The PDK used here is ASAP7 with modified .lib files: the timing, capacitance and power values were changed, while the .lef, .gds and wire RC files are unchanged. All results below are for the modified .lib, and differ from what the original PDK gives.

[config.mk]
export PLATFORM = asap7
export DESIGN_NAME = instr_fetch_queue
export DESIGN_NICKNAME = d
export VERILOG_FILES = /design/src/rtl/fetch_pkg.sv /design/src/rtl/fetch_fifo.sv /design/src/rtl/instr_fetch_queue.sv
export SDC_FILE = /design/constraint.sdc
export NUM_CORES = 1
export LEC_CHECK = 0
export ABC_CLOCK_PERIOD_IN_PS = 470
export BC_NLDM_LIB_FILES = /design/modified/asap7sc7p5t_AO_RVT_FF_nldm_211120.lib /design/modified/asap7sc7p5t_INVBUF_RVT_FF_nldm_220122.lib /design/modified/asap7sc7p5t_OA_RVT_FF_nldm_211120.lib /design/modified/asap7sc7p5t_SIMPLE_RVT_FF_nldm_211120.lib /design/modified/asap7sc7p5t_SEQ_RVT_FF_nldm_220123.lib
export BUFFER_PORTS_ARGS = -buffer_cell BUFx2_ASAP7_75t_R
export CORE_UTILIZATION = 60
export CORNER = BC
export CTS_CLUSTER_SIZE = 28
export DETAILED_ROUTE_END_ITERATION = 12
export PLACE_DENSITY = 0.84
export SYNTH_ARGS = -nofsm -noshare
export SYNTH_HDL_FRONTEND = slang
export SYNTH_SLANG_ARGS = --single-unit
export TNS_END_PERCENT = 100
[constraint.sdc]
# times in ps, capacitances in fF
create_clock -name clk -period 470 [get_ports clk]
set_clock_uncertainty 20 [all_clocks]
set_input_delay 117.5 -clock clk [delete_from_list [all_inputs] [get_ports clk]]
set_output_delay 117.5 -clock clk [all_outputs]
set_load 0.5 [all_outputs]
[src/rtl/fetch_pkg.sv]
// fetch_pkg: shared entry type, widths and constants for
// the instruction fetch queue and its FIFO.
package fetch_pkg;

  localparam int INSTR_W = 32;
  localparam int PC_W    = 32;
  localparam int PC_STEP = 4;

  localparam logic [INSTR_W-1:0] NOP_INSTR = 32'h0000_0013;

  typedef struct packed {
    logic [PC_W-1:0]    pc;
    logic [INSTR_W-1:0] instr;
  } fetch_entry_t;

  function automatic int cnt_w(input int depth);
    return $clog2(depth + 1);
  endfunction

endpackage

[src/rtl/fetch_fifo.sv]
// fetch_fifo: circular buffer of fetch entries with push,
// pop and flush; pointers wrap modulo DEPTH.
module fetch_fifo
  import fetch_pkg::*;
#(
  parameter int DEPTH = 2
) (
  input  logic                      clk_i,
  input  logic                      rst_ni,
  input  logic                      push_i,
  input  fetch_entry_t              data_i,
  input  logic                      pop_i,
  input  logic                      flush_i,
  output logic                      full_o,
  output logic                      empty_o,
  output logic [cnt_w(DEPTH)-1:0]   count_o,
  output fetch_entry_t              head_o
);

  localparam int PW = (DEPTH > 1) ? $clog2(DEPTH) : 1;
  localparam int CW = cnt_w(DEPTH);
  localparam logic [PW-1:0] LAST = PW'(DEPTH - 1);

  fetch_entry_t    mem_q [DEPTH];
  logic [PW-1:0]   rd_q;
  logic [PW-1:0]   wr_q;
  logic [CW-1:0]   cnt_q;
  logic            do_pop;

  function automatic logic [PW-1:0] nxt(
    input logic [PW-1:0] p
  );
    return (p == LAST) ? '0 : p + PW'(1);
  endfunction

  assign full_o  = (cnt_q == CW'(DEPTH));
  assign empty_o = (cnt_q == '0);
  assign count_o = cnt_q;
  assign head_o  = mem_q[rd_q];
  assign do_pop  = pop_i && !empty_o;

  always_ff @(posedge clk_i or negedge rst_ni) begin
    if (!rst_ni) begin
      rd_q  <= '0;
      wr_q  <= '0;
      cnt_q <= '0;
      for (int i = 0; i < DEPTH; i++) begin
        mem_q[i] <= '{pc: '0, instr: NOP_INSTR};
      end
    end else if (flush_i) begin
      rd_q  <= '0;
      wr_q  <= '0;
      cnt_q <= '0;
    end else begin
      if (push_i) begin
        mem_q[wr_q] <= data_i;
        wr_q        <= nxt(wr_q);
      end
      if (do_pop) begin
        rd_q <= nxt(rd_q);
      end
      cnt_q <= cnt_q + CW'(push_i) - CW'(do_pop);
    end
  end

  // Credit accounting upstream keeps this from ever firing.
  a_no_overflow: assert property (
    @(posedge clk_i) disable iff (!rst_ni)
    !(push_i && full_o && !do_pop && !flush_i)
  );

endmodule

[src/rtl/instr_fetch_queue.sv]
// instr_fetch_queue: sequential fetch with in-order buffer.
// Optional FETCH_PERF_EN adds stall/flush counters.
module instr_fetch_queue
  import fetch_pkg::*;
#(
  parameter int                ADDR_W   = 32,
  parameter logic [ADDR_W-1:0] RESET_PC = '0,
  parameter int                QDEPTH   = 2
) (
  input  logic               clk,
  input  logic               rst_n,
  input  logic               stall,
  input  logic               redirect_valid,
  input  logic [ADDR_W-1:0]  redirect_pc,
  output logic               imem_req,
  output logic [ADDR_W-1:0]  imem_addr,
  input  logic               imem_rvalid,
  input  logic [INSTR_W-1:0] imem_rdata,
  output logic               instr_valid,
  output logic [INSTR_W-1:0] instr_out,
  output logic [ADDR_W-1:0]  pc_out
`ifdef FETCH_PERF_EN
  ,
  output logic [31:0]        perf_stall_cnt,
  output logic [31:0]        perf_flush_cnt
`endif
);

  localparam int CW = cnt_w(QDEPTH);
  localparam logic [ADDR_W-1:0] STEP = ADDR_W'(PC_STEP);

  logic [ADDR_W-1:0] fetch_pc_q, fetch_pc_d;
  logic [ADDR_W-1:0] resp_pc_q, resp_pc_d;
  logic [ADDR_W-1:0] redir_pc;
  logic [CW-1:0]     out_q, out_d;
  logic [CW-1:0]     drop_q, drop_d;
  logic [CW-1:0]     count;
  logic              rsp, push, pop;
  logic              full, empty;
  logic              unused_bits;
  fetch_entry_t      wr_entry, head;

  assign redir_pc = {redirect_pc[ADDR_W-1:2], 2'b00};
  assign unused_bits = ^{redirect_pc[1:0], full};

  // Stray beats with nothing in flight (e.g. after reset) are ignored.
  assign rsp  = imem_rvalid && (out_q != '0);
  assign push = rsp && !redirect_valid && (drop_q == '0);

  assign instr_valid = !empty;
  assign pop = instr_valid && !stall && !redirect_valid;

  assign imem_req = rst_n && !redirect_valid &&
    (({1'b0, count} + {1'b0, out_q}) < (CW+1)'(QDEPTH));
  assign imem_addr = rst_n ? fetch_pc_q : '0;

  assign instr_out = instr_valid ? head.instr : '0;
  assign pc_out    = instr_valid ? ADDR_W'(head.pc) : '0;
  assign wr_entry  = '{pc: PC_W'(resp_pc_q), instr: imem_rdata};

  always_comb begin
    fetch_pc_d = fetch_pc_q;
    resp_pc_d  = resp_pc_q;
    drop_d     = drop_q;
    out_d      = out_q - CW'(rsp);
    if (redirect_valid) begin
      fetch_pc_d = redir_pc;
      resp_pc_d  = redir_pc;
      drop_d     = out_d;
    end else begin
      if (imem_req) begin
        fetch_pc_d = fetch_pc_q + STEP;
        out_d      = out_d + CW'(1);
      end
      if (rsp && (drop_q != '0)) begin
        drop_d = drop_q - CW'(1);
      end
      if (push) begin
        resp_pc_d = resp_pc_q + STEP;
      end
    end
  end

  always_ff @(posedge clk or negedge rst_n) begin
    if (!rst_n) begin
      fetch_pc_q <= RESET_PC;
      resp_pc_q  <= RESET_PC;
      out_q      <= '0;
      drop_q     <= '0;
    end else begin
      fetch_pc_q <= fetch_pc_d;
      resp_pc_q  <= resp_pc_d;
      out_q      <= out_d;
      drop_q     <= drop_d;
    end
  end

  fetch_fifo #(
    .DEPTH (QDEPTH)
  ) u_fifo (
    .clk_i   (clk),
    .rst_ni  (rst_n),
    .push_i  (push),
    .data_i  (wr_entry),
    .pop_i   (pop),
    .flush_i (redirect_valid),
    .full_o  (full),
    .empty_o (empty),
    .count_o (count),
    .head_o  (head)
  );

`ifdef FETCH_PERF_EN
  logic [31:0] stall_cnt_q;
  logic [31:0] flush_cnt_q;

  always_ff @(posedge clk or negedge rst_n) begin
    if (!rst_n) begin
      stall_cnt_q <= '0;
      flush_cnt_q <= '0;
    end else begin
      if (instr_valid && stall) begin
        stall_cnt_q <= stall_cnt_q + 32'd1;
      end
      if (redirect_valid) begin
        flush_cnt_q <= flush_cnt_q + 32'd1;
      end
    end
  end

  assign perf_stall_cnt = stall_cnt_q;
  assign perf_flush_cnt = flush_cnt_q;
`endif

endmodule

[asap7_excerpts/config.mk]
# From asap7/config.mk (excerpt)
# A value set with ?= is a default, which the design's own settings replace.
export DONT_USE_CELLS          = *x1p*_ASAP7* *xp*_ASAP7*
export DONT_USE_CELLS          += SDF* ICG*
export IO_PLACER_H             ?= M4
export IO_PLACER_V             ?= M5
export MIN_ROUTING_LAYER       ?= M2
export MIN_CLK_ROUTING_LAYER   ?= M4
export MAX_ROUTING_LAYER       ?= M7
[asap7_excerpts/tech.lef]
# From asap7/lef/asap7_tech_1x_201209.lef (excerpt)
LAYER M1
  TYPE ROUTING ;
  DIRECTION VERTICAL ;
  PITCH 0.036 ;
  WIDTH 0.018 ;
END M1
LAYER M2
  TYPE ROUTING ;
  DIRECTION HORIZONTAL ;
  WIDTH 0.018 ;
  PITCH 0.045 0.036 ;
END M2
LAYER M3
  TYPE ROUTING ;
  DIRECTION VERTICAL ;
  PITCH 0.036 ;
  WIDTH 0.018 ;
END M3
LAYER M4
  TYPE ROUTING ;
  DIRECTION HORIZONTAL ;
  PITCH 0.048 ;
  WIDTH 0.024 ;
END M4
LAYER M5
  TYPE ROUTING ;
  DIRECTION VERTICAL ;
  PITCH 0.048 ;
  WIDTH 0.024 ;
END M5
LAYER M6
  TYPE ROUTING ;
  DIRECTION HORIZONTAL ;
  PITCH 0.064 ;
  WIDTH 0.032 ;
END M6
LAYER M7
  TYPE ROUTING ;
  DIRECTION VERTICAL ;
  PITCH 0.064 ;
  WIDTH 0.032 ;
  TYPE ROUTING ;
  DIRECTION VERTICAL ;
END M7
# From asap7/lef/asap7sc7p5t_28_R_1x_220121a.lef (excerpt)
SITE asap7sc7p5t
  CLASS CORE ;
  SIZE 0.054 BY 0.270 ;
END asap7sc7p5t
[asap7_excerpts/setRC.tcl]
# From asap7/setRC.tcl (excerpt)
# Resistance in kohm and capacitance in fF, per um of wire. Final timing uses extracted values instead.
set_layer_rc -layer M2 -resistance 4.62311E-02 -capacitance 1.84542E-01
set_layer_rc -layer M3 -resistance 3.63251E-02 -capacitance 1.53955E-01
set_layer_rc -layer M4 -resistance 2.03083E-02 -capacitance 1.89434E-01
set_layer_rc -layer M5 -resistance 1.93005E-02 -capacitance 1.71593E-01
set_layer_rc -layer M6 -resistance 1.18619E-02 -capacitance 1.76146E-01
set_layer_rc -layer M7 -resistance 1.25311E-02 -capacitance 1.47030E-01
set_wire_rc -signal -resistance 3.23151E-02 -capacitance 1.73323E-01
set_wire_rc -clock -resistance 5.13971E-02 -capacitance 1.44549E-01
[asap7_excerpts/modified/cells.lib]
/* modified .lib (not the original values) */
/* An excerpt, not the whole library; the values are the modified ones that the flow read. Cells:
   for some kinds of gate, the type with the most total area after synthesis (run 1). It also covers
   part of the worst setup path after synthesis (run 1). Delay tables are given for some arcs of
   that path, cut to the rows and columns near its slews and loads. Further tables are examples,
   with their first few index points only. Units and nominal conditions, the same in each file, are
   given once. Everything else is left out. */
/* /design/modified/asap7sc7p5t_AO_RVT_FF_nldm_211120.lib (modified) */
library (asap7sc7p5t_AO_RVT_FF_nldm_211120) {
  delay_model : table_lookup;
  capacitive_load_unit (1,ff);
  leakage_power_unit : "1pW";
  time_unit : "1ps";
  voltage_unit : "1V";
  input_threshold_pct_fall : 50;
  input_threshold_pct_rise : 50;
  nom_voltage : 0.77;
  output_threshold_pct_fall : 50;
  output_threshold_pct_rise : 50;
  slew_lower_threshold_pct_fall : 10;
  slew_lower_threshold_pct_rise : 10;
  slew_upper_threshold_pct_fall : 90;
  slew_upper_threshold_pct_rise : 90;
  lu_table_template (delay_template_7x7_x1) {
    variable_1 : input_net_transition;
    variable_2 : total_output_net_capacitance;
  }
  power_lut_template (power_template_7x7_x1) {
    variable_1 : input_transition_time;
    variable_2 : total_output_net_capacitance;
  }
  cell (AO21x1_ASAP7_75t_R) {
    area : 0.08748;
    leakage_power () {
      value : 107.44;
    }
    pin (Y) {
      direction : output;
      function : "(A1 * A2) + (B)";
      timing () {
        related_pin : "A1";
        timing_sense : positive_unate;
        timing_type : combinational;
        cell_rise (delay_template_7x7_x1) {
          index_1 ("5, 10");
          index_2 ("0.72, 1.44");
          values ( \
            "8.36774, 9.91141", \
            "8.96356, 10.5097" \
          );
        }
      }
      internal_power () {
        related_pin : "B";
        when : "(!A1 * !A2)";
        rise_power (power_template_7x7_x1) {
          index_1 ("5, 10");
          index_2 ("0.72, 1.44");
          values ( \
            "0.135774, 0.142161", \
            "0.129254, 0.13451" \
          );
        }
      }
    }
    pin (A1) {
      direction : input;
      capacitance : 0.514607;
    }
    pin (A2) {
      direction : input;
      capacitance : 0.526364;
    }
    pin (B) {
      direction : input;
      capacitance : 0.526604;
    }
  }
}
/* /design/modified/asap7sc7p5t_INVBUF_RVT_FF_nldm_220122.lib (modified) */
library (asap7sc7p5t_INVBUF_RVT_FF_nldm_211120) {
  lu_table_template (delay_template_7x7_x1) {
    variable_1 : input_net_transition;
    variable_2 : total_output_net_capacitance;
  }
  cell (BUFx2_ASAP7_75t_R) {
    area : 0.0729;
    leakage_power () {
      value : 61.7548;
    }
    pin (Y) {
      direction : output;
      function : "A";
      timing () {
        related_pin : "A";
        timing_sense : positive_unate;
        timing_type : combinational;
        cell_rise (delay_template_7x7_x1) {
          index_1 ("10, 20");
          index_2 ("2.88, 5.76");
          values ( \
            "11.6773, 14.5498", \
            "13.5801, 16.4454" \
          );
        }
        cell_fall (delay_template_7x7_x1) {
          index_1 ("5, 10");
          index_2 ("2.88, 5.76");
          values ( \
            "10.9238, 13.5947", \
            "12.0716, 14.7219" \
          );
        }
      }
    }
    pin (A) {
      direction : input;
      capacitance : 0.519338;
    }
  }
  cell (INVx1_ASAP7_75t_R) {
    area : 0.04374;
    leakage_power () {
      value : 28.3761;
    }
    pin (Y) {
      direction : output;
      function : "!A";
      timing () {
        related_pin : "A";
        timing_sense : negative_unate;
        timing_type : combinational;
        cell_rise (delay_template_7x7_x1) {
          index_1 ("10, 20");
          index_2 ("1.44, 2.88");
          values ( \
            "10.7901, 15.4835", \
            "14.2122, 19.7714" \
          );
        }
      }
    }
    pin (A) {
      direction : input;
      capacitance : 0.615344;
    }
  }
}
/* /design/modified/asap7sc7p5t_OA_RVT_FF_nldm_211120.lib (modified) */
library (asap7sc7p5t_OA_RVT_FF_nldm_211120) {
  lu_table_template (delay_template_7x7_x1) {
    variable_1 : input_net_transition;
    variable_2 : total_output_net_capacitance;
  }
  cell (OA211x2_ASAP7_75t_R) {
    area : 0.11664;
    leakage_power () {
      value : 123.054;
    }
    pin (Y) {
      direction : output;
      function : "(A1 * B * C) + (A2 * B * C)";
      timing () {
        related_pin : "A1";
        timing_sense : positive_unate;
        timing_type : combinational;
        cell_rise (delay_template_7x7_x1) {
          index_1 ("5, 10, 20");
          index_2 ("1.44, 2.88");
          values ( \
            "15.8744, 18.2397", \
            "17.0385, 19.3253", \
            "19.2799, 21.6223" \
          );
        }
      }
    }
    pin (A1) {
      direction : input;
      capacitance : 0.519519;
    }
    pin (A2) {
      direction : input;
      capacitance : 0.547602;
    }
    pin (B) {
      direction : input;
      capacitance : 0.419536;
    }
    pin (C) {
      direction : input;
      capacitance : 0.429371;
    }
  }
}
/* /design/modified/asap7sc7p5t_SIMPLE_RVT_FF_nldm_211120.lib (modified) */
library (asap7sc7p5t_SIMPLE_RVT_FF_nldm_250407) {
  lu_table_template (delay_template_7x7) {
    variable_1 : input_net_transition;
    variable_2 : total_output_net_capacitance;
  }
  power_lut_template (power_template_7x7) {
    variable_1 : input_transition_time;
    variable_2 : total_output_net_capacitance;
  }
  cell (AND2x2_ASAP7_75t_R) {
    area : 0.08748;
    cell_leakage_power : 118.806;
    leakage_power () {
      value : 118.806;
    }
    pin (Y) {
      direction : output;
      function : "(A * B)";
      timing () {
        related_pin : "A";
        timing_sense : positive_unate;
        timing_type : combinational;
        cell_rise (delay_template_7x7) {
          index_1 ("5, 10");
          index_2 ("1.44, 2.88");
          values ( \
            "12.6074, 14.7662", \
            "13.4489, 15.6056" \
          );
        }
      }
    }
    pin (A) {
      direction : input;
      capacitance : 0.441111;
    }
    pin (B) {
      direction : input;
      capacitance : 0.450069;
    }
  }
  cell (NAND2x1_ASAP7_75t_R) {
    area : 0.08748;
    cell_leakage_power : 56.2276;
    leakage_power () {
      value : 56.2276;
    }
    pin (Y) {
      direction : output;
      function : "(!A) + (!B)";
      timing () {
        related_pin : "A";
        timing_sense : negative_unate;
        timing_type : combinational;
        cell_rise (delay_template_7x7) {
          index_1 ("5, 10");
          index_2 ("0.72, 1.44, 2.88");
          values ( \
            "5.73866, 7.22033, 10.1005", \
            "6.95155, 8.44207, 11.3418" \
          );
        }
      }
      internal_power () {
        related_pin : "B";
        rise_power (power_template_7x7) {
          index_1 ("5, 10");
          index_2 ("0.72, 1.44");
          values ( \
            "0.230503, 0.252014", \
            "0.210232, 0.228896" \
          );
        }
      }
    }
    pin (A) {
      direction : input;
      capacitance : 0.938713;
    }
    pin (B) {
      direction : input;
      capacitance : 0.940078;
    }
  }
  cell (NOR2x1_ASAP7_75t_R) {
    area : 0.08748;
    cell_leakage_power : 34.8634;
    leakage_power () {
      value : 34.8634;
    }
    pin (Y) {
      direction : output;
      function : "(!A * !B)";
      timing () {
        related_pin : "A";
        timing_sense : negative_unate;
        timing_type : combinational;
        cell_rise (delay_template_7x7) {
          index_1 ("5, 10, 20");
          index_2 ("0.72, 1.44");
          values ( \
            "5.07968, 6.49394", \
            "5.9921, 7.4515", \
            "7.16759, 8.9076" \
          );
        }
      }
    }
    pin (A) {
      direction : input;
      capacitance : 0.99139;
    }
    pin (B) {
      direction : input;
      capacitance : 1.00481;
    }
  }
  cell (OR3x1_ASAP7_75t_R) {
    area : 0.08748;
    cell_leakage_power : 100.473;
    leakage_power () {
      value : 100.473;
    }
    pin (Y) {
      direction : output;
      function : "(A) + (B) + (C)";
    }
    pin (A) {
      direction : input;
      capacitance : 0.719065;
    }
    pin (B) {
      direction : input;
      capacitance : 0.674506;
    }
    pin (C) {
      direction : input;
      capacitance : 0.710895;
    }
  }
  cell (OR5x1_ASAP7_75t_R) {
    area : 0.11664;
    pin (Y) {
      direction : output;
      function : "(A) + (B) + (C) + (D) + (E)";
      timing () {
        related_pin : "C";
        timing_sense : positive_unate;
        timing_type : combinational;
        cell_fall (delay_template_7x7) {
          index_1 ("10, 20");
          index_2 ("0.72, 1.44");
          values ( \
            "29.1455, 32.1648", \
            "30.8504, 33.8671" \
          );
        }
      }
    }
    pin (A) {
      direction : input;
      capacitance : 0.624074;
    }
    pin (B) {
      direction : input;
      capacitance : 0.574726;
    }
    pin (C) {
      direction : input;
      capacitance : 0.572521;
    }
    pin (D) {
      direction : input;
      capacitance : 0.572968;
    }
    pin (E) {
      direction : input;
      capacitance : 0.617814;
    }
  }
  cell (TIEHIx1_ASAP7_75t_R) {
    area : 0.04374;
    cell_leakage_power : 0.985924;
    leakage_power () {
      value : 0.985924;
    }
    pin (H) {
      direction : output;
      function : "1";
    }
  }
  cell (XNOR2x2_ASAP7_75t_R) {
    area : 0.16038;
    cell_leakage_power : 134.298;
    leakage_power () {
      value : 134.298;
    }
    pin (Y) {
      direction : output;
      function : "(A * B) + (!A * !B)";
      timing () {
        related_pin : "A";
        timing_sense : non_unate;
        timing_type : combinational;
        cell_rise (delay_template_7x7) {
          index_1 ("5, 10, 20");
          index_2 ("1.44, 2.88");
          values ( \
            "18.4544, 20.4724", \
            "19.4827, 21.5055", \
            "21.2825, 23.3027" \
          );
        }
      }
    }
    pin (A) {
      direction : input;
      capacitance : 0.919904;
    }
    pin (B) {
      direction : input;
      capacitance : 0.862189;
    }
  }
}
/* /design/modified/asap7sc7p5t_SEQ_RVT_FF_nldm_220123.lib (modified) */
library (asap7sc7p5t_SEQ_RVT_FF_nldm_220123) {
  lu_table_template (delay_template_7x7) {
    variable_1 : input_net_transition;
    variable_2 : total_output_net_capacitance;
  }
  power_lut_template (passive_power_template_7x1) {
    variable_1 : input_transition_time;
  }
  cell (DFFASRHQNx1_ASAP7_75t_R) {
    area : 0.37908;
    leakage_power () {
      value : 226.898;
    }
    pin (QN) {
      direction : output;
      function : "IQN";
      timing () {
        related_pin : "CLK";
        timing_sense : non_unate;
        timing_type : rising_edge;
        cell_rise (delay_template_7x7) {
          index_1 ("5, 10");
          index_2 ("0.72, 1.44, 2.88");
          values ( \
            "39.1605, 42.9043, 49.0837", \
            "40.7665, 44.5211, 50.7034" \
          );
        }
      }
    }
    pin (CLK) {
      direction : input;
      capacitance : 0.503152;
      internal_power () {
        when : "(!D * !RESETN * !SETN * !QN)";
        rise_power (passive_power_template_7x1) {
          index_1 ("5, 10");
          values ( \
            "0.30105, 0.296694" \
          );
        }
      }
    }
    pin (D) {
      direction : input;
      capacitance : 0.623429;
    }
    pin (RESETN) {
      direction : input;
      capacitance : 0.802909;
    }
    pin (SETN) {
      direction : input;
      capacitance : 1.16446;
    }
    ff (IQN,IQNN) {
      clear : "!SETN";
      clocked_on : "CLK";
      next_state : "!D";
      preset : "!RESETN";
    }
  }
}
The following results are with the modified .lib, not the original.
=== Yosys cells after proc, flatten, opt, wreduce, memory -nomap -nowiden ===
Index checks and enable logic that the tools add are counted.

* Mux-type cells: 24
* Bitwise logic cells: 3
* Reductions and logical operators: 22
* Order comparisons: 4
* Add/subtract/negate cells: 10

{| class="wikitable"
|+ Operators with widths
! kind !! count
|-
| 2-to-1 mux 64 bit || 4
|-
| 2-to-1 mux 32 bit || 7
|-
| bitwise mux 128 bit || 1
|-
| adder 32 x 3 -> 32 bit (second input constant) || 2
|-
| demux 64 bit (select 1 bit) || 1
|-
| nonzero test 2 bit || 6
|-
| logical AND 1 bit || 10
|-
| 2-to-1 mux 2 bit || 5
|-
| 2-to-1 mux 1 bit || 6
|-
| greater-or-equal comparator 2 bit (second input constant) || 2
|-
| zero test 2 bit || 2
|-
| inverter 1 -> 2 bit || 2
|-
| subtractor 2 x 1 -> 2 bit || 2
|-
| adder 2 x 2 -> 3 bit || 1
|-
| zero test 1 bit || 3
|-
| < comparator 3 x 2 -> 1 bit (second input constant) || 1
|-
| adder 1 bit (second input constant) || 2
|-
| adder 2 x 1 -> 2 bit || 1
|-
| adder 2 x 1 -> 2 bit (second input constant) || 1
|-
| < comparator 2 x 1 -> 1 bit (second input constant) || 1
|-
| AND reduction 2 bit || 1
|-
| subtractor 2 x 1 -> 2 bit (second input constant) || 1
|-
| inverter 1 bit || 1
|}

* Word-level logic and storage cells: 74
* Output and inout bits: 98
* Register bits: 200

=== Logic depth before layout (Yosys ltp) ===
Gate-level depths: netlist (run 1).

* Depth in word-level cells: 7
* Gate-level depth with buffers: 9

=== Cells and area by module ===
From an unflattened synthesis (run 1), not the netlist that was laid out.

* Cell total of the unflattened synthesis: 1228
* Area, all modules: 164.769 um^2

{| class="wikitable"
|+ Modules (own cells, without submodules)
! module !! area each (um^2) !! cells an instance !! instances
|-
| fetch_fifo || 94.493 || 650 || 1
|-
| instr_fetch_queue || 70.276 || 578 || 1
|}

=== Worst setup path after synthesis (run 1) ===
No wires, ideal clock.

* Path kind: input to output
* Start point: in redirect_valid
* End point: out imem_req
* Arrival: 213.7 ps
* Setup slack: 118.8 ps
* Stages on the path: 6
* Data required time: 332.5 ps
* Path through: BUFx2 -> OR5x1 -> BUFx2 -> INVx1 -> BUFx2 -> BUFx2

* Word-level cells in the longest chain between the ends: 3

{| class="wikitable"
|+ RTL lines
! what !! line !! RTL
|-
| start: declaration || instr_fetch_queue.sv:13 || <nowiki>input logic redirect_valid,</nowiki>
|-
| zero test 1 bit || instr_fetch_queue.sv:53 || <nowiki>assign imem_req = rst_n && !redirect_valid &&</nowiki>
|-
| logical AND 1 bit (2 in series) || instr_fetch_queue.sv:53 ||
|-
| end: declaration || instr_fetch_queue.sv:15 || <nowiki>output logic imem_req,</nowiki>
|}

Every way passes these cells.

=== Final worst setup path (run 1) ===
* Start point: in rst_n
* End point: out imem_req

* Word-level cells in the longest chain between the ends: 2

{| class="wikitable"
|+ RTL lines
! what !! line !! RTL
|-
| start: declaration || instr_fetch_queue.sv:11 || <nowiki>input logic rst_n,</nowiki>
|-
| logical AND 1 bit (2 in series) || instr_fetch_queue.sv:53 ||
|}

Every way passes these cells.

=== The excerpt's cells in the synthesized netlist (run 1) ===
{| class="wikitable"
|+ Cells by type
! cell type !! count !! total area (um^2)
|-
| DFFASRHQNx1 || 192 || 72.783
|-
| AO21x1 || 138 || 12.072
|-
| NAND2x1 || 104 || 9.098
|-
| OA211x2 || 66 || 7.698
|-
| BUFx2 || 85 || 6.196
|-
| INVx1 || 137 || 5.992
|-
| OR3x1 || 60 || 5.249
|-
| NOR2x1 || 52 || 4.549
|-
| AND2x2 || 49 || 4.287
|-
| XNOR2x2 || 10 || 1.604
|-
| OR5x1 || 9 || 1.050
|-
| TIEHIx1 || 1 || 0.044
|-
| types not in the excerpt (22) || 238 || 25.967
|-
| total || 1141 || 156.589
|}

=== Slew, load and delay along the worst setup path after synthesis (run 1) ===
No wires, ideal clock.

* Path kind: input to output
* Input arrival: 117.5 ps

{| class="wikitable"
|+ Arc by arc
! cell type !! arc !! edge in and out !! slew at the input (ps) !! output load (fF) !! arc delay (ps) !! output arrival (ps)
|-
| BUFx2 || A->Y || fall->fall || 0.0 || 5.72 || 12.4 || 129.9
|-
| OR5x1 || C->Y || fall->fall || 12.0 || 0.52 || 28.6 || 158.6
|-
| BUFx2 || A->Y || fall->fall || 9.7 || 4.94 || 13.9 || 172.5
|-
| INVx1 || A->Y || fall->rise || 10.7 || 1.74 || 12.0 || 184.5
|-
| BUFx2 || A->Y || rise->rise || 16.2 || 4.71 || 14.7 || 199.2
|-
| BUFx2 || A->Y || rise->rise || 12.0 || 5.34 || 14.5 || 213.7
|}

* Arrival: 213.7 ps
* Data required time: 332.5 ps
* Setup slack: 118.8 ps

The following results are with the modified .lib, not the original.
==> results of run 1 <==
## cells by family (layout without fill, tap and decap cells)
logic type / Yosys count / after routing / share of synthesized area (%)
other: 2 / 196 / 0.0559
and+or+nand+nor: 381 / 381 / 22.4
xor gates and xnor gates: 12 / 12 / 1.24
buffers and inverters: 227 / 345 / 8.06
DFF: 192 / 192 / 46.5
AOI/OAI and AO/OA: 327 / 327 / 21.8
## through the flow
step | utilization, % | hold WS (ps) | total power, mW
2_1_floorplan | - | 15.9 | 1.61
3_3_place_gp | 68.4 | 17.3 | 1.72
3_5_place_dp | 68.4 | 17.5 | 1.74
4_1_cts | 70.4 | 17.6 | 2.20
5_1_grt | 70.4 | 19.5 | 2.27
6_report | 70.4 | 17.3 | 2.20
## report_power, final
part | internal [mW] | leakage [nW] | switching (mW)
clock network | 0.235 | 3.06 | 0.228
registers | 0.783 | 26.2 | 0.151
logic | 0.420 | 65.9 | 0.383
## routing by layer
layer / GRT usage (%) / wire (µm) / vias up
M4: 3.72 / 535 / 80
M3: 24.0 / 1570 / 965
M1: - / - / 4316
M5: 2.22 / 70 / 0
M7: 0 / 0 / -
M2: 29.6 / 1080 / 6459
M6: 0 / 0 / 0
## cells in the mapped netlist
cell and instances:
AND2x2 49, AND3x1 38, AND4x1 7, AND5x1 2
AO211x2 1, AO21x1 138, AO221x1 13, AO222x2 5
AO22x1 8, AO32x1 19, AOI211x1 2, AOI21x1 2
BUFx2 85, BUFx3 3, BUFx4f 1, DFFASRHQNx1 192
INVx1 137, INVx2 1, NAND2x1 104, NOR2x1 52
NOR3x1 10, OA211x2 66, OA21x2 69, OAI21x1 4
OR2x2 14, OR3x1 60, OR4x1 35, OR4x2 1
OR5x1 9, TIEHIx1 1, TIELOx1 1, XNOR2x1 1
XNOR2x2 10, XOR2x2 1
## flip-flops by register name, indices dropped and copies added (netlist names)
name            count
resp_pc_q          30
drop_q              2
out_q               2
u_fifo.rd_q         1
fetch_pc_q         30
u_fifo.wr_q         1
u_fifo.mem_q      124
u_fifo.count_o      2
## worst max path at each step
stage,startpoint,to,slack (ps),depth (start not counted)
final,rst_n,imem_req,61,6
after global routing,rst_n,imem_req,58,6
after CTS,rst_n,imem_req,70,6
after detailed placement,rst_n,imem_req,70,6
after global placement,rst_n,imem_req,73,6
after floorplan,redirect_valid,imem_req,119,6
## area by class of cell
class	count	share of cell area (%)
clock buffers	20	2.01
clock inverters	11	0.896
inverters	138	3.35
well taps	118	1.91
repair buffers	176	7.40
flip-flops and latches	192	40.3
multi-input cells	720	39.4
tie cells	196	4.75
==> out/metrics.yaml, run 1 <==
status: "completed"
multi_input_area_um2: 71.1
arrival_ps: 272
setup.worst_path.end_class: "output pin"
finalSetupTns_ps: 0
place_congestion: 0.548
synth_top_area_cell: "DFFASRHQNx1"
rrSetupSlack_ps: 181
post_drt_wl_per_cell_um: 2.07
num_rows: 59
min_period_over_period_pct: 87.0
slowest_delay_ps: 35
max-slew-margin-rel_pct: 46.5
instances_no_fill: 1571
postSynthAreaPerCell_um2: 0.137
fmax_ghz: 2.44
r2r-start: "out_q[0]$_DFF_PN0_"
cts-root-buf: "BUFx4"
r2r-end: "u_fifo.mem_q[115]$_DFFE_PN0P_"
cts_buffers: 17
n_antenna_cell: 0
grt_pass1_vias: 10618
initial_core_util_pct: 61.1
crit_chain: "BUFx3 > INVx2 > OR5x1 > BUFx3 > INVx1 > BUFx2"
final_cell_mix: "DFFASRHQNx1, TIEHIx1, BUFx2"
grt_start_max_net_pins: 115
synthCells: 1141
area_growth_pct: 15.3
slowest_stage: "OR5x1"
cts.sinks: 192
clk_latency_ps: 42
gr-usage-all-layers_pct: 12.1
core_um2: 256
grt_pass1_wl_um: 5210
regArea_um2: 72.8
setup_violations: 0
grt_remaining_overflow: 0
design.portCount: 167
dp.cells: 1540
drt_iter0_markers: 420
die_x_um: 18.2
holdPathEnd: "u_fifo.mem_q[106]$_DFFE_PN0P_"
design_area_um2: 181
worstMarginPinSlew_ps: 171
cp-start-kind: "primary input"
wirelength_um: 3260
path_common_cell: "BUFx3"
dr.pass1.iters: 4
holdBufCountCts: 0
powerDensity_nw_per_um2: 12200
fp.dieH_um: 18.2
drive_gt1_share_pct: 29.2
path_clk_slew_ps: 9
vias: 11820
synth_cell_types: 34
clock_path_buffers: 2
p_leak_nw: 95.1
hold_start: "u_fifo.mem_q[106]$_DFFE_PN0P_"
slew_viol_final: 0
ys_ff_latch: 192
min_path_type: "reg2reg"
cap_violations: 0
dpl_cell_area_um2: 175
drc_errors: 0
fillers: 1429
syn_area_um2: 157
ir_drop_mv: 5.30
nNetsFinal: 1510
rsz0062_at_grt: "no"
final.min_clock_period_ps: 409
yosysSeqAreaShare_pct: 46.5
final-hold-violation-count: 0
criticalPathCategory: "in2out"
cp.buffers_inverters: 5
antenna_left: 0
yosysTopAreaCellShare_pct: 46.5
h-tree-depth: 4
place_ws_ps: 70.4
postCtsSetupRepairBufs: 0
layout_setup_ws_ps: 61.0
cts_tree: "done"
worst-path-max-fanout: 44
cp.required_ps: 333
r2r_cells: 6
yosysWarningCount: 1
post_cts_resized: 0
die_area_um2: 330
critPathTopFamily: "buffers and inverters"
via_per_inst: 7.52
synth_area_leaders: "DFFASRHQNx1, AO21x1, NAND2x1"
hpwlAfterDp_um: 2270
portBuffers: 160
holdPathStages: 1
Note: power is estimated with default switching activity, not from simulation.
==> inputs of run 2 (changes only) <==
--- a/config.mk
+++ b/config.mk
@@ -10,9 +10,11 @@
 export BUFFER_PORTS_ARGS = -buffer_cell BUFx2_ASAP7_75t_R
 export CORE_UTILIZATION = 60
 export CORNER = BC
+export CTS_BUF_LIST = BUFx8_ASAP7_75t_R
 export CTS_CLUSTER_SIZE = 28
 export DETAILED_ROUTE_END_ITERATION = 12
 export PLACE_DENSITY = 0.84
+export REMOVE_ABC_BUFFERS = 1
 export SYNTH_ARGS = -nofsm -noshare
 export SYNTH_HDL_FRONTEND = slang
 export SYNTH_SLANG_ARGS = --single-unit
The following results are with the modified .lib, not the original.
==> run 2 against run 1 <==
  * Combinational power increased by 0.5%
  * Maximum frequency increased by 5.3%
  * Critical path depth shrank 2
  * Core utilization increased by 0.074 points
  * Register-to-register slack improved by 8 ps
  * Clock power shrank 5.0%
  * Global-route usage grew 0.29 points
  * Non-clock buffer count is 3 higher
  * Power down 0.94%
  * Sequential share of layout area barely moved
==> out/metrics.yaml, run 2 (synthesized netlist as in run 1, its figures left out) <==
clock_path_buffers: 2  # unchanged
area_growth_pct: 15.4
worst-path-max-fanout: 87  # +98%
status: "completed"
crit_chain: "BUFx3 > BUFx6f > AND2x2 > BUFx2"
slowest_delay_ps: 30  # -5 ps
combPwrFrac_pct: 37.0  # +0.5 points
grt_pass1_wl_um: 5260  # +0.96%
hpwlAfterDp_um: 2280  # +0.86%
drt_iter0_markers: 320  # -24%
portBuffers: 160  # unchanged
fp.dieH_um: 18.2  # unchanged
h-tree-depth: 4  # unchanged
postCtsSetupRepairBufs: 0  # unchanged
critPathTopFamily: "buffers and inverters"
vias: 11891  # +0.60%
p_sw_share_pct: 35.4  # +0.77 points
nNetsFinal: 1513  # +0.20%
die_x_um: 18.2  # unchanged
top_register: "u_fifo.mem_q"
post_cts_resized: 0  # unchanged
holdBufCountCts: 0  # unchanged
rsz0062_at_grt: "no"
core_um2: 256  # unchanged
setup_violations: 0  # unchanged
antenna_left: 0  # unchanged
grt_start_max_net_pins: 88  # -23%
slew_viol_final: 0  # unchanged
p_leak_nw: 95.1  # about the same
min_period_over_period_pct: 82.7  # -4.4 points
grt_pass1_vias: 10463  # -1.5%
fmax_ghz: 2.57  # +5.3%
seqPwrFrac_pct: 42.8  # +0.4 points
holdWs_ps: 18.5  # +1.18 ps
final_cell_mix: "DFFASRHQNx1, TIEHIx1, BUFx2"
grt_remaining_overflow: 0  # unchanged
layout_setup_ws_ps: 81.5  # +20.5 ps
dr.pass1.iters: 4  # unchanged
drc_errors: 0  # unchanged
slowest_stage: "AND2x2"
initial_core_util_pct: 61.1  # unchanged
final.min_clock_period_ps: 389  # -20.5 ps
powerDensity_nw_per_um2: 12100  # -1.0%
place_ws_ps: 88.6  # +18.2 ps
design.portCount: 167  # unchanged
cts-root-buf: "BUFx8"
ir_drop_mv: 4.71  # -11%
instances_no_fill: 1575  # +0.25%
min_path_type: "reg2reg"
n_antenna_cell: 0  # unchanged
largest_reg_flops: 124  # unchanged
post_drt_wl_per_cell_um: 2.15  # +3.8%
worstMarginPinSlew_ps: 205  # +33.4 ps
cp.buffers_inverters: 3  # -2
place_congestion: 0.563  # +2.8%
arrival_ps: 251  # -21 ps
p_sw_uw: 772  # +1.3%
wirelength_um: 3390  # +4.1%
cts_tree: "done"
cap_violations: 0  # unchanged
dp.cells: 1543  # +0.19%
path_clk_slew_ps: 11  # +2 ps
die_area_um2: 330  # unchanged
drive_gt1_share_pct: 29.2  # +0.057 points
clk_latency_ps: 35  # -7 ps
num_rows: 59  # unchanged
gr-usage-all-layers_pct: 12.4  # +0.29 points
intPower_mw: 1.41  # -2.1%
criticalPathCategory: "in2out"
final-hold-violation-count: 0  # unchanged
cts_buffers: 17  # unchanged
max-slew-margin-rel_pct: 36.1  # -10 points
cp.required_ps: 333  # about the same
cp-start-kind: "primary input"
cts.sinks: 192  # unchanged
via_per_inst: 7.55  # +0.35%
clockPowerShare_pct: 20.2  # -0.9 points
setup.worst_path.end_class: "output pin"
reg_top3: "u_fifo.mem_q: 124 flops, fetch_pc_q: 30 flops, resp_pc_q: 30 flops"
==> run 2: worst reg2reg max path, delay by kind of cell, from the launching register on <==
kind | cells | stage delay (ps)
AND/OR/NAND/NOR | 3 | 169
AO/OA/AOI/OAI | 1 | 10
XOR/XNOR | 1 | 9
flip-flops | 1 | 55
==> run 2: final timing paths <==
check / from / endpoint / cells past startpoint / slack (ps)
max: rst_n / imem_addr[22] / 4 / 81
max reg2reg: resp_pc_q[2]$_DFFE_PN0P_ / resp_pc_q[14]$_DFFE_PN0P_ / 5 / 190
min: u_fifo.mem_q[106]$_DFFE_PN0P_ / u_fifo.mem_q[106]$_DFFE_PN0P_ / 1 / 18
min reg2reg: u_fifo.mem_q[106]$_DFFE_PN0P_ / u_fifo.mem_q[106]$_DFFE_PN0P_ / 1 / 18
min in group asynchronous: rst_n / u_fifo.mem_q[47]$_DFFE_PN0P_ / 1 / 64
max in group asynchronous: rst_n / u_fifo.mem_q[64]$_DFFE_PN1P_ / 2 / 249
==> run 2: through the flow <==
step | instance area (µm²) | power (mW) | setup TNS (ps) | util, %
CTS | 181 | 2.18 | 0 | 70.5
global placement | 176 | 1.73 | 0 | 68.5
finish | 181 | 2.18 | 0 | 70.5
global route | 181 | 2.25 | 0 | 70.5
floorplan | 158 | 1.58 | -888 | -
detailed placement | 176 | 1.74 | 0 | 68.5
==> run 2: area by class of cell <==
cell class	count	area, µm²
clock buffer	18	3.15
clock inverter	14	1.97
fill	1369	75.6
inverter	138	6.05
multi-input combinational	720	71.1
sequential	192	72.8
tap	118	3.44
tie	196	8.57
timing repair buffer	179	13.7
==> run 2: power by group through the flow <==
stage | registers, mW | clock network, mW | logic [mW]
final | 0.932 | 0.440 | 0.807
after floorplan | 0.942 | 0 | 0.636
after global routing | 0.943 | 0.457 | 0.848
after global placement | 0.937 | 0 | 0.791
after CTS | 0.931 | 0.442 | 0.805
after detailed placement | 0.940 | 0 | 0.801
==> run 2: metal layers <==
layer  up-vias  wire length [µm]  global-route usage, %
M1        4323                 -                      -
M2        6478              1100                   30.0
M3         993              1690                   25.3
M4          97               515                   3.43
M5           0                75                   2.03
M6           0                 0                      0
M7           -                 0                      0
==> inputs of run 3 (changes only) <==
--- a/config.mk
+++ b/config.mk
@@ -5,15 +5,15 @@
 export SDC_FILE = /design/constraint.sdc
 export NUM_CORES = 1
 export LEC_CHECK = 0
-export ABC_CLOCK_PERIOD_IN_PS = 470
+export ABC_CLOCK_PERIOD_IN_PS = 350
 export BC_NLDM_LIB_FILES = /design/modified/asap7sc7p5t_AO_RVT_FF_nldm_211120.lib /design/modified/asap7sc7p5t_INVBUF_RVT_FF_nldm_220122.lib /design/modified/asap7sc7p5t_OA_RVT_FF_nldm_211120.lib /design/modified/asap7sc7p5t_SIMPLE_RVT_FF_nldm_211120.lib /design/modified/asap7sc7p5t_SEQ_RVT_FF_nldm_220123.lib
 export BUFFER_PORTS_ARGS = -buffer_cell BUFx2_ASAP7_75t_R
-export CORE_UTILIZATION = 60
+export CORE_UTILIZATION = 54
 export CORNER = BC
 export CTS_BUF_LIST = BUFx8_ASAP7_75t_R
 export CTS_CLUSTER_SIZE = 28
 export DETAILED_ROUTE_END_ITERATION = 12
-export PLACE_DENSITY = 0.84
+export PLACE_DENSITY = 0.8
 export REMOVE_ABC_BUFFERS = 1
 export SYNTH_ARGS = -nofsm -noshare
 export SYNTH_HDL_FRONTEND = slang
==> constraint.sdc (replaced) <==
# times in ps, capacitances in fF
create_clock -name clk -period 350 [get_ports clk]
set_clock_uncertainty 20 [all_clocks]
set_input_delay 87.5 -clock clk [delete_from_list [all_inputs] [get_ports clk]]
set_output_delay 87.5 -clock clk [all_outputs]
set_load 0.5 [all_outputs]
The following results are with the modified .lib, not the original.
==> run 3 against run 2 <==
  * Flip-flop and latch count stayed put
  * Count of clock-buffer cells in the layout is the same
  * Combinational power is 35% higher
  * Power grew 36%
  * Final cell count increased by 0.70%
  * Global-route usage is 0.80 points lower
  * Non-clock buffer count is 5 higher
  * Core utilization decreased by 6.2 points
  * Critical path type is now reg2out
  * Largest power group unchanged
==> out/metrics.yaml, run 3 (synthesized netlist as in run 1, its figures left out) <==
dp.cells: 1554  # +0.71%
r2r-end: "resp_pc_q[24]$_DFFE_PN0P_"
p_sw_mw: 1.06  # +38%
ir_drop_mv: 4.57  # -3.0%
min_path_type: "reg2reg"
grt_start_max_net_pins: 81  # -8.0%
instances_no_fill: 1586  # +0.70%
via_per_inst: 7.41  # -1.8%
place_congestion: 0.556  # -1.3%
rrSetupSlack_ps: 73  # -117 ps
worstMarginPinSlew_ps: 190  # -14.5 ps
cts.sinks: 192  # unchanged
area_growth_pct: 16.6
portBuffers: 160  # unchanged
p_leak_nw: 96.0  # +0.88%
die_x_um: 19.0  # +4.8%
clock_path_buffers: 2  # unchanged
h-tree-depth: 4  # unchanged
holdBufCountCts: 0  # unchanged
m4_wirelength_um: 474  # -8.0%
post_cts_resized: 0  # unchanged
top_register: "u_fifo.mem_q"
cp.required_ps: 243  # -90 ps
n_antenna_cell: 0  # unchanged
final.min_clock_period_ps: 337
cap_violations: 0  # unchanged
cts_tree: "done"
holdPathEnd: "u_fifo.mem_q[106]$_DFFE_PN0P_"
path_clk_slew_ps: 12  # about the same
reg_top3: "u_fifo.mem_q: 124 flops, fetch_pc_q: 30 flops, resp_pc_q: 30 flops"
clk_latency_ps: 35  # about the same
hold_start: "u_fifo.mem_q[106]$_DFFE_PN0P_"
slowest_delay_ps: 66  # +36 ps
die_area_um2: 362  # +9.9%
nNetsFinal: 1518  # +0.33%
intPower_mw: 1.91  # +36%
arrival_ps: 229  # -22 ps
gr-usage-all-layers_pct: 11.5  # -0.80 points
fmax_ghz: 2.97
powerDensity_nw_per_um2: 16300  # +35%
max-slew-margin-rel_pct: 40.6  # +4.5 points
drc_errors: 0  # unchanged
grt_pass1_wl_um: 5450  # +3.7%
final_cell_mix: "DFFASRHQNx1, TIEHIx1, BUFx2"
rsz0062_at_grt: "no"
cts_buffers: 17  # unchanged
vias: 11758  # -1.1%
largest_reg_flops: 124  # unchanged
r2r_cells: 5  # unchanged
design.portCount: 167  # unchanged
wl_m2_um: 1170  # +6.3%
post_drt_wl_per_cell_um: 2.17  # +0.83%
cp-start-kind: "flop"
wirelength_um: 3440  # +1.5%
setup_violations: 0  # unchanged
holdWs_ps: 18.0  # -0.482 ps
combPwrFrac_pct: 36.6  # -0.4 points
setup.worst_path.end_class: "output pin"
cts-root-buf: "BUFx8"
num_rows: 62  # +5.1%
drive_gt1_share_pct: 29.6  # +0.38 points
slew_viol_final: 0  # unchanged
postCtsSetupRepairBufs: 0  # unchanged
antenna_left: 0  # unchanged
status: "completed"
grt_remaining_overflow: 0  # unchanged
hpwlAfterDp_um: 2410  # +5.3%
grt_pass1_vias: 10667  # +1.9%
slowest_stage: "DFFASRHQNx1"
worst-path-max-fanout: 64  # -26%
r2r-start: "resp_pc_q[2]$_DFFE_PN0P_"
clockPowerShare_pct: 21.4  # +1.2 points
drt_iter0_markers: 338  # +5.6%
final-hold-violation-count: 0  # unchanged
criticalPathCategory: "reg2out"
holdPathStages: 1  # unchanged
min_period_over_period_pct: 96.2
wl_m3_um: 1700  # +0.65%
p_sw_share_pct: 35.8  # +0.40 points
seqPwrFrac_pct: 42.0  # -0.8 points
crit_chain: "BUFx6f > NAND2x1 > OA211x2 > BUFx2"
initial_core_util_pct: 55.2  # -5.9 points
core_um2: 284  # +11%
dr.pass1.iters: 4  # unchanged
fp.dieH_um: 19.0  # +4.8%
## run 3: cell count changes in the layout (fill, tap and decap cells not counted), sizes merged
cell     before  now
BUF         197  202
CKINVDC       3    7
INV         149  145
## run 3: metal layers
| layer | part of all wire (%) | global-route usage, % |
|---|---|---|
| M2 | 34 | 27.8 |
| M3 | 49 | 23.6 |
| M4 | 14 | 2.76 |
| M5 | 2.5 | 2.41 |
| M6 | 0 | 0 |
| M7 | 0 | 0 |
## run 3: worst max path at each step
stage / slack [ps] / from / cells after the start / to
final: 13 / u_fifo.rd_q$_DFFE_PN0P_ / 4 / pc_out[10]
after global routing: 22 / u_fifo.rd_q$_DFFE_PN0P_ / 4 / pc_out[10]
after CTS: 49 / rst_n / 5 / imem_req
after detailed placement: 49 / redirect_valid / 6 / u_fifo.mem_q[46]$_DFFE_PN0P_
after global placement: 49 / rst_n / 5 / imem_req
after floorplan: -104 / u_fifo.rd_q$_DFFE_PN0P_ / 1 / instr_out[0]
## run 3: power groups by stage
stage,combinational [mW],clock [mW],sequential [mW]
2_1_floorplan,0.855,0,1.26
3_3_place_gp,1.07,0,1.26
3_5_place_dp,1.08,0,1.26
4_1_cts,1.09,0.638,1.25
5_1_grt,1.15,0.662,1.26
6_report,1.09,0.635,1.25
## run 3: layout make-up
type                            count  area [µm²]
Multi-Input combinational cell    720        71.1
Clock buffer                       18        3.15
Tie cell                          196        8.57
Fill cell                        1554         101
Timing Repair Buffer              184        14.2
Inverter                          138        6.05
Clock inverter                     14        3.12
Sequential cell                   192        72.8
Tap cell                          124        3.62
## run 3: critical path, delay by kind of cell, from the launching register on
kind	cells	cell delay, ps
buffers and inverters	2	28
AOI/OAI and AO/OA	1	17
and+or+nand+nor	1	24
DFF	1	66
## run 3: metrics by stage
stage	TNS [ps]	utilization (%)	power (mW)	instance area (µm²)	setup WS, ps
after floorplan	-9650	-	2.12	158	-104
after global placement	0	62.1	2.32	176	48.8
after detailed placement	0	62.1	2.34	176	48.7
after CTS	0	64.3	2.97	183	48.7
after global routing	0	64.3	3.07	183	21.7
final	0	64.3	2.97	183	13.4
